**config.mk**
```make
export PLATFORM = ihp-sg13g2
export DESIGN_NAME = flt2fix_unit
export DESIGN_NICKNAME = d
export VERILOG_FILES = /design/src/rtl/flt2fix_unit.sv
export SDC_FILE = /design/constraint.sdc
export NUM_CORES = 1
export LEC_CHECK = 0
export BUFFER_PORTS_ARGS = -buffer_cell sg13g2_buf_2
export CAP_MARGIN = 20
export CELL_PAD_IN_SITES_DETAIL_PLACEMENT = 0
export CELL_PAD_IN_SITES_GLOBAL_PLACEMENT = 1
export CORE_ASPECT_RATIO = 0.75
export CORE_MARGIN = 22
export CORE_UTILIZATION = 29
export DETAILED_ROUTE_END_ITERATION = 7
export GPL_ROUTABILITY_DRIVEN = 0
export PLACE_DENSITY_LB_ADDON = 0.12
export SLEW_MARGIN = 15
export SYNTH_ARGS = -nofsm -noshare
export SYNTH_HDL_FRONTEND = slang
export SYNTH_SLANG_ARGS = --single-unit
```
**constraint.sdc**
```tcl
create_clock -name clk -period 2.5 [get_ports clk]
set_input_delay 0.25 -clock clk [delete_from_list [all_inputs] [get_ports clk]]
set_output_delay 0.25 -clock clk [all_outputs]
set_load 0.03 [all_outputs]
```
**src/rtl/flt2fix_unit.sv**
```systemverilog
// ---------------------------------------------------------------------------
// flt2fix_unit
//   Converts an IEEE half-precision operand into a signed 8.8 fixed-point
//   value using a small multi-cycle datapath. The significand is shifted by
//   one bit per cycle, so latency depends on the exponent: 2+k edges, where k
//   is the shift distance picked during classification.
//
// Ports
//   clk      in   1   clock, rising edge
//   reset    in   1   asynchronous, active-high reset
//   start    in   1   request pulse, accepted only in IDLE or DONE
//   fp_in    in  16   half-precision operand {sign, exp[4:0], man[9:0]}
//   fix_out  out 16   signed 8.8 result, updated only in FINISH
//   ovf      out  1   saturated or NaN operand, valid while done=1
//   busy     out  1   conversion in progress (CLASSIFY/SHIFT/FINISH)
//   done     out  1   result valid; held until the next accepted start
//
// Handshake: start is sampled on every rising edge but only takes effect
// while busy=0 (state IDLE or DONE). On acceptance fp_in is captured, done
// and ovf drop on that same edge, and busy rises. While busy=1 start is
// ignored. done rises on the edge that leaves FINISH and stays high until
// the next accepted start, so a start in DONE runs back to back.
// ---------------------------------------------------------------------------
module flt2fix_unit (
  input  logic        clk,
  input  logic        reset,
  input  logic        start,
  input  logic [15:0] fp_in,
  output logic [15:0] fix_out,
  output logic        ovf,
  output logic        busy,
  output logic        done
);

  typedef enum logic [2:0] {
    IDLE     = 3'd0,
    CLASSIFY = 3'd1,
    SHIFT    = 3'd2,
    FINISH   = 3'd3,
    DONE     = 3'd4
  } state_t;

  // Operand class decided in CLASSIFY and used to pick the FINISH result.
  typedef enum logic [1:0] {
    CL_NUM  = 2'd0,
    CL_ZERO = 2'd1,
    CL_OVF  = 2'd2,
    CL_NAN  = 2'd3
  } class_t;

  state_t      state;
  state_t      state_nxt;

  logic [15:0] op;        // latched operand
  logic [15:0] mag;       // working magnitude, 8.8 once shifting is done
  logic [4:0]  k;         // remaining shift count
  logic        dir_left;  // 1: shift left, 0: shift right
  class_t      cls;

  logic        accept;

  // Classification of the latched operand
  logic [4:0]  c_exp;
  logic [9:0]  c_man;
  logic [15:0] c_mag;
  logic [4:0]  c_k;
  logic        c_left;
  class_t      c_cls;

  // Result selected in FINISH
  logic [15:0] f_res;
  logic        f_ovf;
  logic        f_exact_neg128;

  // -------------------------------------------------------------------------
  // Handshake / status
  // -------------------------------------------------------------------------
  assign accept = start && ((state == IDLE) || (state == DONE));
  assign busy   = (state == CLASSIFY) || (state == SHIFT) || (state == FINISH);
  assign done   = (state == DONE);

  // -------------------------------------------------------------------------
  // Classification. mag holds 1.man scaled by 2^10; the 8.8 result is
  // mag * 2^(exp-17), hence the shift distance |exp-17|.
  // -------------------------------------------------------------------------
  always_comb begin
    c_exp  = op[14:10];
    c_man  = op[9:0];
    c_mag  = {5'b00000, 1'b1, c_man};
    c_k    = 5'd0;
    c_left = 1'b0;
    c_cls  = CL_NUM;
    if ((c_exp == 5'd31) && (c_man != 10'd0)) begin
      c_cls = CL_NAN;
    end else if (c_exp >= 5'd22) begin
      // Includes infinity; magnitude is at least 128.0.
      c_cls = CL_OVF;
    end else if (c_exp <= 5'd6) begin
      // Zero, subnormal, or a value below one LSB of the result.
      c_cls = CL_ZERO;
    end else if (c_exp <= 5'd16) begin
      c_k    = 5'd17 - c_exp;
      c_left = 1'b0;
    end else begin
      c_k    = c_exp - 5'd17;
      c_left = 1'b1;
    end
  end

  // -------------------------------------------------------------------------
  // Result selection for FINISH
  // -------------------------------------------------------------------------
  assign f_exact_neg128 = (op[14:10] == 5'd22) && (op[9:0] == 10'd0);

  always_comb begin
    f_res = 16'h0000;
    f_ovf = 1'b0;
    case (cls)
      CL_NUM: begin
        // Negating a zero magnitude gives zero, so no negative zero appears.
        if (op[15]) f_res = (~mag) + 16'd1;
        else        f_res = mag;
      end
      CL_ZERO: begin
        f_res = 16'h0000;
        f_ovf = 1'b0;
      end
      CL_OVF: begin
        if (op[15]) begin
          // -128.0 is representable exactly as 16'h8000.
          f_res = 16'h8000;
          f_ovf = !f_exact_neg128;
        end else begin
          f_res = 16'h7FFF;
          f_ovf = 1'b1;
        end
      end
      CL_NAN: begin
        f_res = 16'h0000;
        f_ovf = 1'b1;
      end
      default: begin
        f_res = 16'h0000;
        f_ovf = 1'b0;
      end
    endcase
  end

  // -------------------------------------------------------------------------
  // Next-state logic
  // -------------------------------------------------------------------------
  always_comb begin
    state_nxt = state;
    case (state)
      IDLE:     if (accept) state_nxt = CLASSIFY;
      CLASSIFY: state_nxt = (c_k == 5'd0) ? FINISH : SHIFT;
      SHIFT:    if (k == 5'd1) state_nxt = FINISH;
      FINISH:   state_nxt = DONE;
      DONE:     if (accept) state_nxt = CLASSIFY;
      default:  state_nxt = IDLE;
    endcase
  end

  always_ff @(posedge clk or posedge reset) begin
    if (reset) state <= IDLE;
    else       state <= state_nxt;
  end

  // -------------------------------------------------------------------------
  // Datapath registers
  // -------------------------------------------------------------------------
  always_ff @(posedge clk or posedge reset) begin
    if (reset) begin
      op       <= 16'h0000;
      mag      <= 16'h0000;
      k        <= 5'd0;
      dir_left <= 1'b0;
      cls      <= CL_ZERO;
      fix_out  <= 16'h0000;
      ovf      <= 1'b0;
    end else begin
      case (state)
        IDLE, DONE: begin
          if (accept) begin
            op  <= fp_in;
            ovf <= 1'b0;
          end
        end
        CLASSIFY: begin
          mag      <= c_mag;
          k        <= c_k;
          dir_left <= c_left;
          cls      <= c_cls;
        end
        SHIFT: begin
          // Right shifts drop the low bit: truncation toward zero.
          if (dir_left) mag <= {mag[14:0], 1'b0};
          else          mag <= {1'b0, mag[15:1]};
          k <= k - 5'd1;
        end
        FINISH: begin
          fix_out <= f_res;
          ovf     <= f_ovf;
        end
        default: ;
      endcase
    end
  end

endmodule

```
**ihp-sg13g2_excerpts/config.mk**
```make
# From ihp-sg13g2/config.mk (excerpt)
# The design's config.mk overrides what is set with ?=.
export DONT_USE_CELLS += \
sg13g2_lgcp_1 \
sg13g2_sighold \
sg13g2_slgcp_1 \
sg13g2_dfrbp_2
export MIN_ROUTING_LAYER    ?= Metal2
export MAX_ROUTING_LAYER    ?= Metal5
```
**ihp-sg13g2_excerpts/tech.lef**
```lef
# From ihp-sg13g2/lef/sg13g2_tech.lef (excerpt)
LAYER Metal2
  TYPE ROUTING ;
  DIRECTION VERTICAL ;
  PITCH 0.48 ;
  WIDTH 0.20 ;
END Metal2
LAYER Metal3
  TYPE ROUTING ;
  DIRECTION HORIZONTAL ;
  PITCH 0.42 ;
  WIDTH 0.20 ;
END Metal3
LAYER Metal4
  TYPE ROUTING ;
  DIRECTION VERTICAL ;
  PITCH 0.48 ;
  WIDTH 0.20 ;
END Metal4
LAYER Metal5
  TYPE ROUTING ;
  DIRECTION HORIZONTAL ;
  PITCH 0.42 ;
  WIDTH 0.20 ;
END Metal5
# From ihp-sg13g2/lef/sg13g2_stdcell.lef (excerpt)
SITE CoreSite
  CLASS CORE ;
  SIZE 0.48 BY 3.78 ;
END CoreSite
```
**ihp-sg13g2_excerpts/setRC.tcl**
```tcl
# From ihp-sg13g2/setRC.tcl (excerpt)
# Resistance in kohm and capacitance in pF, per um of wire. Final timing uses extracted values instead.
set_layer_rc -layer Metal2 -resistance 2.53519E-03 -capacitance 1.69121E-04
set_layer_rc -layer Metal3 -resistance 1.54329E-03 -capacitance 1.82832E-04
set_layer_rc -layer Metal4 -resistance 6.31424E-04 -capacitance 1.66454E-04
set_layer_rc -layer Metal5 -resistance 6.84051E-04 -capacitance 8.57431E-05
set_wire_rc -signal -resistance 2.07259E-03 -capacitance 1.73072E-04
set_wire_rc -clock -resistance 2.48603E-03 -capacitance 1.44812E-04
```
**ihp-sg13g2_excerpts/cells.lib**
```liberty
/* An excerpt, not the whole library; the values are those that the flow read. It holds, for a
   selection of cell families, the type with the most instances after synthesis of run 1. It also
   covers part of the worst setup path after layout of run 1. Delay tables are given for some arcs
   of that path. Other cells, attributes and tables are omitted. */
/* ihp-sg13g2/lib/sg13g2_stdcell_typ_1p20V_25C.lib */
library (sg13g2_stdcell_typ_1p20V_25C) {
  delay_model : table_lookup;
  capacitive_load_unit (1,pf);
  leakage_power_unit : "1pW";
  time_unit : "1ns";
  voltage_unit : "1V";
  nom_temperature : 25;
  nom_voltage : 1.2;
  operating_conditions (sg13g2_stdcell_typ_1p20V_25C) {
    process : 1;
    temperature : 25;
    voltage : 1.2;
  }
  lu_table_template (TIMING_DELAY_7x7ds1) {
    variable_1 : input_net_transition;
    variable_2 : total_output_net_capacitance;
  }
  cell (sg13g2_a22oi_1) {
    area : 10.8486;
    cell_leakage_power : 138.865;
    pin (Y) {
      direction : "output";
      function : "!((A1*A2)+(B1*B2))";
      max_capacitance : 0.3;
    }
    pin (A1) {
      direction : "input";
      capacitance : 0.00310361;
    }
    pin (A2) {
      direction : "input";
      capacitance : 0.00309569;
    }
    pin (B1) {
      direction : "input";
      capacitance : 0.00303787;
    }
    pin (B2) {
      direction : "input";
      capacitance : 0.00301539;
    }
  }
  cell (sg13g2_dfrbpq_1) {
    area : 48.9888;
    cell_leakage_power : 510.516;
    pin (Q) {
      direction : "output";
      function : "IQ";
      max_capacitance : 0.3;
      timing () {
        related_pin : "CLK";
        timing_sense : non_unate;
        timing_type : rising_edge;
        cell_fall (TIMING_DELAY_7x7ds1) {
          index_1 ("0.0186, 0.0966, 0.174, 0.3294, 0.6408, 1.263, 2.5074");
          index_2 ("0.001, 0.0234, 0.039, 0.0648, 0.108, 0.18, 0.3");
          values ( \
            "0.154285, 0.209118, 0.243731, 0.300859, 0.396453, 0.555453, 0.820278", \
            "0.191894, 0.246853, 0.281603, 0.338701, 0.434144, 0.593605, 0.857955", \
            "0.217177, 0.272107, 0.306819, 0.363899, 0.459339, 0.618299, 0.883161", \
            "0.253708, 0.308658, 0.343414, 0.400468, 0.495945, 0.654813, 0.919667", \
            "0.304544, 0.359502, 0.394272, 0.451322, 0.546755, 0.705678, 0.97054", \
            "0.373717, 0.428682, 0.463415, 0.520528, 0.615938, 0.774976, 1.03977", \
            "0.460282, 0.51517, 0.549932, 0.607023, 0.702482, 0.861511, 1.12629" \
          );
        }
      }
    }
    pin (CLK) {
      direction : "input";
      capacitance : 0.00276968;
    }
    pin (D) {
      direction : "input";
      capacitance : 0.00141962;
    }
    pin (RESET_B) {
      direction : "input";
      capacitance : 0.00508666;
    }
    ff (IQ,IQN) {
      clear : "RESET_B'";
      clocked_on : "CLK";
      next_state : "D";
    }
  }
  cell (sg13g2_inv_1) {
    area : 5.4432;
    cell_leakage_power : 63.0032;
    pin (Y) {
      direction : "output";
      function : "!(A)";
      max_capacitance : 0.3;
    }
    pin (A) {
      direction : "input";
      capacitance : 0.00286745;
    }
  }
  cell (sg13g2_nand2_1) {
    area : 7.2576;
    cell_leakage_power : 81.2456;
    pin (Y) {
      direction : "output";
      function : "!(A*B)";
      max_capacitance : 0.3;
    }
    pin (A) {
      direction : "input";
      capacitance : 0.00288593;
    }
    pin (B) {
      direction : "input";
      capacitance : 0.00297812;
    }
  }
  cell (sg13g2_nand4_1) {
    area : 10.8864;
    pin (Y) {
      direction : "output";
      function : "!(A*B*C*D)";
      max_capacitance : 0.3;
      timing () {
        related_pin : "C";
        timing_sense : negative_unate;
        timing_type : combinational;
        cell_fall (TIMING_DELAY_7x7ds1) {
          index_1 ("0.0186, 0.0966, 0.174, 0.3294, 0.6408, 1.263, 2.5074");
          index_2 ("0.001, 0.0234, 0.039, 0.0648, 0.108, 0.18, 0.3");
          values ( \
            "0.0791897, 0.257114, 0.379621, 0.581898, 0.920276, 1.48483, 2.42468", \
            "0.10484, 0.287102, 0.410026, 0.612881, 0.951772, 1.51633, 2.45636", \
            "0.122763, 0.31317, 0.436788, 0.639716, 0.978718, 1.5433, 2.48382", \
            "0.149237, 0.359991, 0.487556, 0.692292, 1.03187, 1.59691, 2.53813", \
            "0.184844, 0.43981, 0.57861, 0.793643, 1.13878, 1.70466, 2.64554", \
            "0.231357, 0.56474, 0.728882, 0.968928, 1.3381, 1.91894, 2.86522", \
            "0.305536, 0.750595, 0.96008, 1.24848, 1.67121, 2.30329, 3.28792" \
          );
        }
      }
    }
    pin (A) {
      direction : "input";
      capacitance : 0.00287103;
    }
    pin (B) {
      direction : "input";
      capacitance : 0.00301034;
    }
    pin (C) {
      direction : "input";
      capacitance : 0.00302907;
    }
    pin (D) {
      direction : "input";
      capacitance : 0.00299934;
    }
  }
  cell (sg13g2_o21ai_1) {
    area : 9.072;
    cell_leakage_power : 126.64;
    pin (Y) {
      direction : "output";
      function : "!((A1+A2)*B1)";
      max_capacitance : 0.3;
    }
    pin (A1) {
      direction : "input";
      capacitance : 0.00337155;
    }
    pin (A2) {
      direction : "input";
      capacitance : 0.0033406;
    }
    pin (B1) {
      direction : "input";
      capacitance : 0.00320963;
    }
  }
}
```
# Cells and area after synthesis of run 1, for the excerpt's cell types

Cells by type:

| cell             | count | area of all instances (µm²) |
|---|---|---|
| dfrbpq_1         | 60    | 2939.3 |
| o21ai_1          | 46    | 417.3 |
| inv_1            | 41    | 223.2 |
| nand2_1          | 35    | 254.0 |
| a22oi_1          | 31    | 336.3 |
| nand4_1          | 7     | 76.2 |
| other types (22) | 141   | 1573.1 |
| all cells        | 361   | 5819.4 |

# Worst setup path after layout of run 1, arc by arc

With extracted wires. A load is pins plus wire; the timer also models wire resistance, so a delay can differ from the table's value at that load.

Path kind: reg-to-reg
Launch clock arrival: 0.2924 ns

Arcs:

| cell     | arc      | transitions  | wire delay to the input (ns) | input transition (ns) | load capacitance (pF) | cell delay (ns) | arrival at the output (ns) |
|---|---|---|---|---|---|---|---|
| dfrbpq_1 | CLK -> Q | rise -> fall | 0.0000                       | 0.0262                | 0.0329                | 0.2336          | 0.5261 |
| or4_1    | C -> X   | fall -> fall | 0.0006                       | 0.1063                | 0.0332                | 0.3077          | 0.8343 |
| or4_1    | C -> X   | fall -> fall | 0.0004                       | 0.1325                | 0.0321                | 0.3122          | 1.1470 |
| nor3_2   | C -> Y   | fall -> rise | 0.0009                       | 0.1297                | 0.0153                | 0.1443          | 1.2922 |
| mux2_1   | S -> X   | rise -> rise | 0.0002                       | 0.1386                | 0.0042                | 0.1362          | 1.4285 |
| nand4_1  | C -> Y   | rise -> fall | 0.0000                       | 0.0368                | 0.0025                | 0.0970          | 1.5256 |

Data arrival time: 1.5256 ns
Required time: 2.6705 ns
Slack: 1.1449 ns

==> results of run 1 <==
==> through the flow <==
| step | utilization [%] | hold slack, ns |
|---|---|---|
| 2_1_floorplan | - | 0.2648 |
| 3_3_place_gp | 31.52 | 0.2786 |
| 3_5_place_dp | 31.52 | 0.2799 |
| 4_1_cts | 35.42 | 0.1078 |
| 5_1_grt | 35.42 | 0.07979 |
| 6_report | 35.42 | 0.1109 |
==> cell usage after synthesis, drive strengths merged <==
| cell type | number | area [um2] |
|---|---|---|
| or2 | 3 | 27.22 |
| nand4 | 7 | 76.20 |
| nand2b | 6 | 54.43 |
| a22oi | 31 | 336.3 |
| dfrbpq | 60 | 2939 |
| nor2b | 5 | 45.36 |
| nand2 | 35 | 254.0 |
| a21o | 3 | 38.10 |
| a21oi | 14 | 127.0 |
| mux2 | 21 | 381.0 |
| or3 | 4 | 50.80 |
| xnor2 | 8 | 116.1 |
| nand3b | 2 | 25.40 |
| nor2 | 10 | 72.58 |
| or4 | 4 | 58.06 |
| xor2 | 3 | 43.55 |
| and3 | 4 | 50.80 |
| nand3 | 7 | 63.50 |
| o21ai | 46 | 417.3 |
| nor4 | 3 | 32.66 |
| a221oi | 2 | 29.03 |
| buf | 24 | 181.4 |
| inv | 41 | 223.2 |
| nor3 | 12 | 116.1 |
| and4 | 1 | 14.52 |
| and2 | 5 | 45.36 |
==> per-layer routing <==
layer | vias up | GRT usage [%]
Metal5 | - | 0
Metal4 | 0 | 0
Metal3 | 12 | 8.920
Metal2 | 1204 | 10.80
Metal1 | 1433 | -
==> worst max path at each step <==
stage                                          to  slack [ns]  cells after the start
after detailed placement       mag[2]$_DFFE_PP0P_        1.15                      6
after floorplan                cls[0]$_DFFE_PP1P_        0.99                      1
after CTS                  fix_out[5]$_DFFE_PP0P_        1.14                      4
after global placement     fix_out[7]$_DFFE_PP0P_        1.11                      4
after global routing           mag[5]$_DFFE_PP0P_        0.98                      6
final                     fix_out[15]$_DFFE_PP0P_        1.14                      5
==> flip-flops by register name (all words and copies together) (netlist names) <==
register	cells
dir_left	1
op	16
cls	2
k	5
ovf	1
fix_out	16
state	3
mag	16
==> power by group through the flow <==
| stage | Combinational (mW) | Clock, mW | Sequential, mW |
|---|---|---|---|
| after floorplan | 1.04 | 0 | 2.19 |
| after global placement | 1.54 | 0 | 2.16 |
| after detailed placement | 1.52 | 0 | 2.16 |
| after CTS | 1.53 | 1.35 | 2.15 |
| after global routing | 1.70 | 1.39 | 2.19 |
| final | 1.51 | 1.33 | 2.14 |
==> kinds of logic after synthesis <==
family	count (synthesis)	synth area share [%]
AND/OR/NAND/NOR	108	16.96
AO/OA/AOI/OAI	96	16.29
buffers and inverters	65	6.953
flip-flops	60	50.51
multiplexers	21	6.547
XOR/XNOR	11	2.744
==> final cells by class <==
type                    instances  share of cell area (%)
flip-flops and latches         60                   42.03
repair buffers                 71                   8.329
clock inverters                 4                  0.3114
multi-input cells             236                   35.42
inverters                      41                   3.191
clock buffers                  17                   10.72
==> critical path, stage by stage (launching register included) <==
cell and delay [ns]:
dfrbpq_1 0.23, or4_1 0.31, or4_1 0.31, nor3_2 0.14, mux2_1 0.14, nand4_1 0.10
==> summary.md, run 1 <==
| Metric | Value |
|---|---|
| Worst r2r src | mag[0]$_DFFE_PP0P_ |
| Final period utilization | 54.21% |
| Metal3 wire length | 5.974 mm |
| Number of max-cap violations | 0 |
| Avg Synthesized Cell Area | 16.12 um2 |
| Worst-margin pin slew | 0.3685 ns |
| Total number of vias | 2649 |
| Share of layout cells above drive strength 1 | 12.82% |
| Worst clock skew | 0.01375 ns |
| Worst ir drop on vdd | 7252 uV |
| DIE WIDTH | 207.6 um |
| Routed Metal2 length | 5.840 mm |
| Site Rows | 32 |
| Io pins | 38 |
| Diode count | 0 |
| Total CTS buffers | 17 |
| Top sig layer | Metal4 |
| Yosys warning count | 1 |
| Hold EP | state[2]$_DFFE_PP0P_ |
| Total Nets Final | 446 |
| Final non-filler cell total | 429 |
| Sw frac | 30.19% |
| Vias per cell | 6.175 |
| Starting Density | 29.49% |
| Minimum clock period | 1.355 ns |
| Sequential Power Share | 43.0% |
| Synth-to-layout area growth | 20.14% |
| DPL Wire Length | 9.219 mm |
| Die Ht | 166.7 um |
| Leak | 836.3 nW |
| Tapcells inserted | 0 |
| DR pass1 iterations | 4 |
| Logic pwr share | 30.3% |
| Commonest non-fill, non-tap cell in the layout | dfrbpq_1 |
| First-pass GRT wire length | 19.13 mm |
| Total wire length | 11.85 mm |
| Synth Register Bits | 60 |
| Dpl ws | 1.146 ns |
| Remaining antenna violation count | 0 |
| Max-fanout violation count | 1 |
| R2r worst-path depth | 5 |
| Register area | 2939 um2 |
| Largest net degree at the start of global routing | 17 |
| H-Tree Depth | 4 |
| Global route overflow | 0 |
| Worst Path Arrival | 1.53 ns |
| Placed cells | 408 |
| Fill count | 1276 |
| PD cells | 712.6 nW/um2 |
| Status | finished with violations |
| Clk sinks | 60 |
| Worst-path clk slew | 0.03 ns |
| DR WL Metal4 | 31 um |
| RSZ-0062 raised after global routing | false |
| Fin Setup TNS | 0 ns |
| Skew-Pair Late Insertion Delay | 0.30 ns |
| Hold path startpoint | start |
| Antenna violations before repair | 0 |
| Hold path cells | 2 |
| Slack of the worst reg-to-reg path | 1.14 ns |
| Worst Setup End Kind | flip-flop |
| Port bufs | 37 |
| Post-synth cell types | 28 |
| Vias in the first global route | 3024 |
| Core ar. | 19740 um2 |
| Slew HR | 85.31% |
| Most frequent cells in the layout | 60 x dfrbpq_1, 46 x o21ai_1, 45 x inv_1 |
| CP Class | flip-flop to flip-flop |
| Cts hold-fix bufs | 0 |
| Iter 0 DRT Violations | 92 |
| Final Hold Viols | 0 |
| Post-layout worst setup margin | 1.145 ns |
| Setup crit start | mag[0]$_DFFE_PP0P_ |
| Syn Nets | 380 |
| Multi-input logic area | 2477 um2 |
| Pins Over Slew Limit | 0 |
| Cells after synthesis | 361 |
| Failing checks | fanout limit |
| Tot Pwr | 4.983 mW |
| CP startpoint kind | flip-flop |
| Sw Pwr | 1.504 mW |
| Longest Clk Path Bufs | 2 |
| Root buf cell | buf_8 |
| DP Area | 6222 um2 |
| Post-synthesis cell area | 5821 um2 |
| Capturing point of the worst reg2reg path | fix_out[15]$_DFFE_PP0P_ |
| CTS tree | built |
| Drt drc | 0 |
| Critical path data required time | 2.67 ns |
| Design Area, Final | 6993 um2 |
| Internal power | 3.478 mW |
| Avg WL per Cell | 27.61 um |
| Final Setup Violations | 0 |
| Clk network pwr share | 26.7% |
| Worst-path maximum fanout | 8 |
| Setup bufs post-CTS | 0 |
| Sequential share of the synthesized area | 50.51% |
| Path category of the worst min-delay check | input port to flip-flop |
| Die area | 34600 um2 |
| CTS resizes | 0 |
| Total Routing Usage GR | 4.891% |
| Fmax | 737.9 MHz |
Power figures use the tool's default switching activity.
==> inputs of run 2 (changes only) <==
--- a/config.mk
+++ b/config.mk
@@ -5,6 +5,7 @@
 export SDC_FILE = /design/constraint.sdc
 export NUM_CORES = 1
 export LEC_CHECK = 0
+export ABC_AREA = 1
 export BUFFER_PORTS_ARGS = -buffer_cell sg13g2_buf_2
 export CAP_MARGIN = 20
 export CELL_PAD_IN_SITES_DETAIL_PLACEMENT = 0
==> constraint.sdc (replaced) <==
create_clock -name clk -period 1.2 [get_ports clk]
set_input_delay 0.12 -clock clk [delete_from_list [all_inputs] [get_ports clk]]
set_output_delay 0.12 -clock clk [all_outputs]
set_load 0.03 [all_outputs]
==> summary.md, run 2 <==
| Metric | Value |
|---|---|
| Worst Setup End Kind | flip-flop |
| Die Ht | 164.6 um |
| PD cells | 1446 nW/um2 |
| Diode count | 0 |
| Number of max-cap violations | 0 |
| H-Tree Depth | 4 |
| Antenna violations before repair | 0 |
| CP Class | flip-flop to flip-flop |
| Post-synthesis cell area | 5623 um2 |
| RSZ-0062 raised after global routing | true |
| Tot Pwr | 10.99 mW |
| Minimum clock period | 1.409 ns |
| DR pass1 iterations | 4 |
| Max-fanout violation count | 1 |
| Worst-path clk slew | 0.03 ns |
| Path category of the worst min-delay check | input port to flip-flop |
| CP startpoint kind | flip-flop |
| Total Nets Final | 524 |
| Yosys warning count | 1 |
| Cells after synthesis | 369 |
| Pins Over Slew Limit | 0 |
| Site Rows | 31 |
| Most frequent cells in the layout | 82 x buf_1, 55 x inv_1, 55 x dfrbpq_1 |
| Critical path data required time | 1.36 ns |
| Largest family of logic cells by synthesized area | simple AND/OR/NAND/NOR gates |
| Die area | 33710 um2 |
| Final Hold Viols | 0 |
| Top flop regs | fix_out: 16 flops, mag: 16 flops, op: 16 flops |
| Worst r2r src | mag[0]$_DFFE_PP0P_ |
| Worst clock skew | 0.006418 ns |
| Longest Clk Path Bufs | 2 |
| Leak | 738.5 nW |
| Hold path startpoint | fp_in[10] |
| Largest net degree at the start of global routing | 17 |
| Synth top area share | 52.28% |
| First-pass GRT wire length | 20.26 mm |
| Root buf cell | buf_8 |
| Worst-margin pin slew | 0.2387 ns |
| Skew-Pair Late Insertion Delay | 0.29 ns |
| Post-layout worst setup margin | -0.2091 ns |
| Avg Synthesized Cell Area | 15.24 um2 |
| Fraction of the mapped netlist area in compound gates | 16.54% |
| Total CTS buffers | 17 |
| Worst Path Arrival | 1.57 ns |
| Io pins | 38 |
| Total Routing Usage GR | 5.356% |
| Synth-to-layout area growth | 35.14% |
| Tapcells inserted | 0 |
| Core ar. | 18790 um2 |
| Post-synth top area cell | dfrbpq_1 |
| Commonest non-fill, non-tap cell in the layout | buf_1 |
| Sequential share of the synthesized area | 52.28% |
| Syn Nets | 388 |
| Critical Path Sink | fix_out[13]$_DFFE_PP0P_ |
| Final period utilization | 117.4% |
| Fill count | 1227 |
| Drt drc | 0 |
| Most frequent cells after synthesis | 60 x dfrbpq_1, 53 x inv_1, 46 x o21ai_1 |
| Status | finished with violations |
| DIE WIDTH | 204.8 um |
| DPL Wire Length | 9.820 mm |
| Remaining antenna violation count | 0 |
| Total wire length | 12.67 mm |
| Worst-path maximum fanout | 4 |
| Post-synthesis share of cell area spent on xor and xnor gates | 0.5164% |
| Slack of the worst reg-to-reg path | -0.21 ns |
| Vias per cell | 5.653 |
| Synth area leaders | dfrbpq_1 52%, o21ai_1 7.4%, nand2_1 5.6%, a22oi_1 5.4%, inv_1 5.1% |
| Avg WL per Cell | 24.46 um |
| Share of layout cells above drive strength 1 | 18.53% |
| Dominant synthesized flop cell | dfrbpq_1 |
| Fin Setup TNS | -1.109 ns |
| Clk sinks | 60 |
| Simple-Gate Fraction of Synth Area | 20.20% |
| Port bufs | 37 |
| Top-count cell post-synth | dfrbpq_1 |
| Global route overflow | 0 |
| R2r worst-path depth | 11 |
| Fmax | 709.7 MHz |
| Slew HR | 90.48% |
| Vias in the first global route | 3273 |
| Post-synth cell types | 20 |
| Synth Register Bits | 60 |
| Post-synthesis mux area share | 3.227% |
| Total number of vias | 2928 |
| Iter 0 DRT Violations | 89 |
| Worst ir drop on vdd | 17780 uV |
| Setup crit start | mag[0]$_DFFE_PP0P_ |
| Final Setup Violations | 7 |
| Failing checks | fanout limit, setup timing |
| CTS tree | built |
| Capturing point of the worst reg2reg path | fix_out[13]$_DFFE_PP0P_ |
| Starting Density | 29.93% |
## run 2: cell types whose count changed in the layout (fill, tap and decap cells not counted), moves of 6 or more
cell	previous run	this run
buf_1	34	82
nand3_1	7	28
nor2_1	10	25
buf_2	37	50
mux2_1	21	10
inv_1	45	55
nand3b_1	2	12
a21oi_1	14	22
nor3_1	11	5
xnor2_1	8	2
## run 2: cells by family after synthesis
family          count (synthesis)
compound gates                 97
xor+xnor                        2
buf+inv                        69
flops                          60
mux                            10
simple gates                  131
## run 2: area by class of cell
type                       count  area (um2)  share of cell area, %
clock inverter                 4       21.77                 0.2865
timing repair buffer         132        1174                  15.45
clock buffer                  28       829.2                  10.91
multi-input combinational    240        2326                  30.61
sequential                    60        2948                  38.80
inverter                      54       299.4                  3.940
## run 2: per-stage QoR
stage | util, % | setup slack (ns) | hold slack, ns | instances | cell area (um2)
after floorplan | - | -0.2343 | 0.2341 | 369 | 5626
after global placement | 34.68 | -0.1501 | 0.2776 | 473 | 6516
after detailed placement | 34.68 | -0.2073 | 0.2801 | 473 | 6516
after CTS | 40.42 | -0.1969 | 0.0009482 | 527 | 7593
after global routing | 40.45 | -0.3675 | 0.001664 | 518 | 7599
final | 40.45 | -0.2091 | 0.02008 | 518 | 7599
## run 2: layer usage
layer,GRT usage (%),wire [um],vias up
Metal3,9.156,6111,11
Metal5,0,0,-
Metal1,-,-,1606
Metal4,0,64,0
Metal2,12.67,6495,1311
## run 2: what timing repair did
action / in CTS / in global routing
resized for setup: 8 / 17
setup buffers: 17 / 5
pin swaps: 1 / 8
hold buffers: 5 / 0
endpoints found under the setup margin: 7 / 22
endpoints found under the hold margin: 5 / 0
## run 2: worst max-delay path, cell delays in order, from the launching register on
cell	delay [ns]
dfrbpq_2	0.18
nor2_2	0.06
nand4_1	0.18
nor3_2	0.14
nand4_1	0.11
buf_2	0.11
nor3_2	0.13
buf_1	0.11
nand2_2	0.05
nand3_1	0.04
nand3b_1	0.09
a22oi_1	0.07
## run 2: worst min-delay path by stage
stage / endpoint / slack (ns) / cells past startpoint
floorplan: op[10]$_DFFE_PP0P_ / 0.23 / 2
global placement: k[4]$_DFFE_PP0P_ / 0.28 / 1
detailed placement: k[4]$_DFFE_PP0P_ / 0.28 / 1
CTS: op[9]$_DFFE_PP0P_ / 0.0009 / 2
global route: op[10]$_DFFE_PP0P_ / 0.002 / 3
finish: op[10]$_DFFE_PP0P_ / 0.02 / 3
## run 2: power by group
part           switching [mW]  total (mW)  internal (mW)
logic                    2.15        3.66           1.51
clock network           0.799        2.90           2.10
registers               0.418        4.43           4.01
total                    3.37        11.0           7.62
==> inputs of run 3 (changes only) <==
==> constraint.sdc (replaced) <==
create_clock -name clk -period 1.2 [get_ports clk]
set_input_delay 0.24 -clock clk [delete_from_list [all_inputs] [get_ports clk]]
set_output_delay 0.24 -clock clk [all_outputs]
set_load 0.03 [all_outputs]
==> summary.md, run 3 (synthesized netlist as in run 2, its figures left out) <==
| Metric | Value |
|---|---|
| Status | finished with violations |
| Failing checks | fanout limit, setup timing |
| First-pass GRT wire length | 20.28 mm |
| Longest Clk Path Bufs | 2 |
| Worst-margin pin slew | 0.2276 ns |
| Hold path cells | 3 |
| Critical-path top delay cell | dfrbpq_2 |
| Worst-path clk slew | 0.03 ns |
| DIE WIDTH | 204.8 um |
| Placed cells | 472 |
| Share of layout cells above drive strength 1 | 18.06% |
| Fmax | 712.6 MHz |
| Capturing point of the worst reg2reg path | fix_out[15]$_DFFE_PP0P_ |
| Global route overflow | 0 |
| Total CTS buffers | 17 |
| Synth-to-layout area growth | 33.62% |
| DP Area | 6496 um2 |
| Die area | 33710 um2 |
| Leak | 744.1 nW |
| Iter 0 DRT Violations | 123 |
| DR pass1 iterations | 4 |
| Minimum clock period | 1.403 ns |
| CP startpoint kind | flip-flop |
| Skew-Pair Late Insertion Delay | 0.30 ns |
| Most frequent cells in the layout | 87 x buf_1, 56 x dfrbpq_1, 54 x inv_1 |
| Number of max-cap violations | 0 |
| Vias in the first global route | 3181 |
| Critical path data required time | 1.37 ns |
| H-Tree Depth | 4 |
| Pins Over Slew Limit | 0 |
| Total wire length | 12.59 mm |
| Port bufs | 37 |
| Worst Setup End Kind | flip-flop |
| CP max stage delay | 0.18 ns |
| Util after Layout | 39.99% |
| Root buf cell | buf_8 |
| Diode count | 0 |
| Antenna violations before repair | 0 |
| Cts hold-fix bufs | 0 |
| Commonest non-fill, non-tap cell in the layout | buf_1 |
| Hold Slack | 0.1246 ns |
| Top cell by count, worst path | nand4_1 |
| Final Setup Violations | 6 |
| Total Routing Usage GR | 5.424% |
| PD cells | 1454 nW/um2 |
| Worst Path Arrival | 1.58 ns |
| RSZ-0062 raised after global routing | true |
| Hold EP | op[10]$_DFFE_PP0P_ |
| Avg WL per Cell | 24.45 um |
| Remaining antenna violation count | 0 |
| Worst r2r src | mag[0]$_DFFE_PP0P_ |
| Final Hold Viols | 0 |
| Slew HR | 90.92% |
| Critical-path cell list | nor2_2, nand4_1, nor3_2, nand4_1, buf_2, nor3_2, nand4_1, nand3_1, nand3_1, a21oi_1 |
| Cell family with most CP delay | simple AND/OR/NAND/NOR gates |
| CTS tree | built |
| Clk sinks | 60 |
| WP buf/inv | 1 |
| Final non-filler cell total | 515 |
| Total number of vias | 2882 |
| CP Class | flip-flop to flip-flop |
| Design Area, Final | 7513 um2 |
| Vias per cell | 5.596 |
| Tot Pwr | 10.92 mW |
| Max-fanout violation count | 1 |
| Tapcells inserted | 0 |
| Core ar. | 18790 um2 |
| Worst ir drop on vdd | 13400 uV |
| Die Ht | 164.6 um |
| Starting Density | 29.93% |
| Final period utilization | 116.9% |
| Top flop regs | fix_out: 16 flops, mag: 16 flops, op: 16 flops |
| Path category of the worst min-delay check | input port to flip-flop |
| Drt drc | 0 |
| R2r worst-path depth | 10 |
| Total Nets Final | 521 |
| Post-layout worst setup margin | -0.2034 ns |
| Largest net degree at the start of global routing | 17 |
| Slack of the worst reg-to-reg path | -0.20 ns |
| Worst-path maximum fanout | 4 |
| Site Rows | 31 |
| DPL Wire Length | 9.741 mm |
| Hold path startpoint | fp_in[10] |
| Worst clock skew | 0.01356 ns |
| Io pins | 38 |
-- run 3: cell count changes in the layout (fill, tap and decap cells not counted), moves of 2 or more --
cell and change:
buf_1 +5, nor2_1 -2, nor2_2 +2, dlygate4sd3_1 -5, buf_2 -3
-- run 3: final cells by class --
| type | count | area [um2] |
|---|---|---|
| clock buffers | 28 | 829.2 |
| clock inverters | 4 | 21.77 |
| fillers | 1221 | 11270 |
| inverters | 54 | 301.2 |
| multi-input cells | 240 | 2322 |
| flip-flops and latches | 60 | 2947 |
| repair buffers | 129 | 1092 |
-- run 3: stage by stage --
stage | setup TNS (ns) | worst slack, ns
final | -0.9826 | -0.2034
after global routing | -2.472 | -0.3751
after CTS | -1.586 | -0.2130
after detailed placement | -0.8527 | -0.2109
after global placement | -0.7561 | -0.1973
after floorplan | -0.8624 | -0.2356
-- run 3: layer usage --
| metal | wire, um | part of all wire [%] | global-route usage (%) |
|---|---|---|---|
| Metal2 | 6546 | 52 | 13.12 |
| Metal4 | 78 | 0.62 | 0.05422 |
| Metal5 | 0 | 0 | 0 |
| Metal3 | 5967 | 47 | 9.013 |
-- run 3: timing repair --
item,4_1_cts,5_1_grt
endpoints found under the setup margin,8,17
setup buffers,20,9
pin swaps,4,12
resized for setup,14,11
-- run 3: worst min-delay path: cells and delay by family --
| family | cells | cell delay (ns) |
|---|---|---|
| AND/OR/NAND/NOR | 1 | 0.03 |
| buffers and inverters | 1 | 0.05 |
| AO/OA/AOI/OAI | 1 | 0.03 |
-- run 3: worst max path at each step --
stage	cells after the start	end	slack, ns	startpoint
global placement	10	fix_out[15]$_DFFE_PP0P_	-0.20	mag[0]$_DFFE_PP0P_
global route	10	fix_out[13]$_DFFE_PP0P_	-0.38	mag[0]$_DFFE_PP0P_
finish	10	fix_out[15]$_DFFE_PP0P_	-0.20	mag[0]$_DFFE_PP0P_
detailed placement	10	fix_out[15]$_DFFE_PP0P_	-0.21	mag[0]$_DFFE_PP0P_
CTS	10	fix_out[15]$_DFFE_PP0P_	-0.21	mag[0]$_DFFE_PP0P_
floorplan	9	fix_out[15]$_DFFE_PP0P_	-0.24	mag[0]$_DFFE_PP0P_
-- run 3: power breakdown --
group,switching (mW),total (mW),internal [mW]
clock network,0.804,2.91,2.10
logic,2.12,3.58,1.46
registers,0.429,4.43,4.00
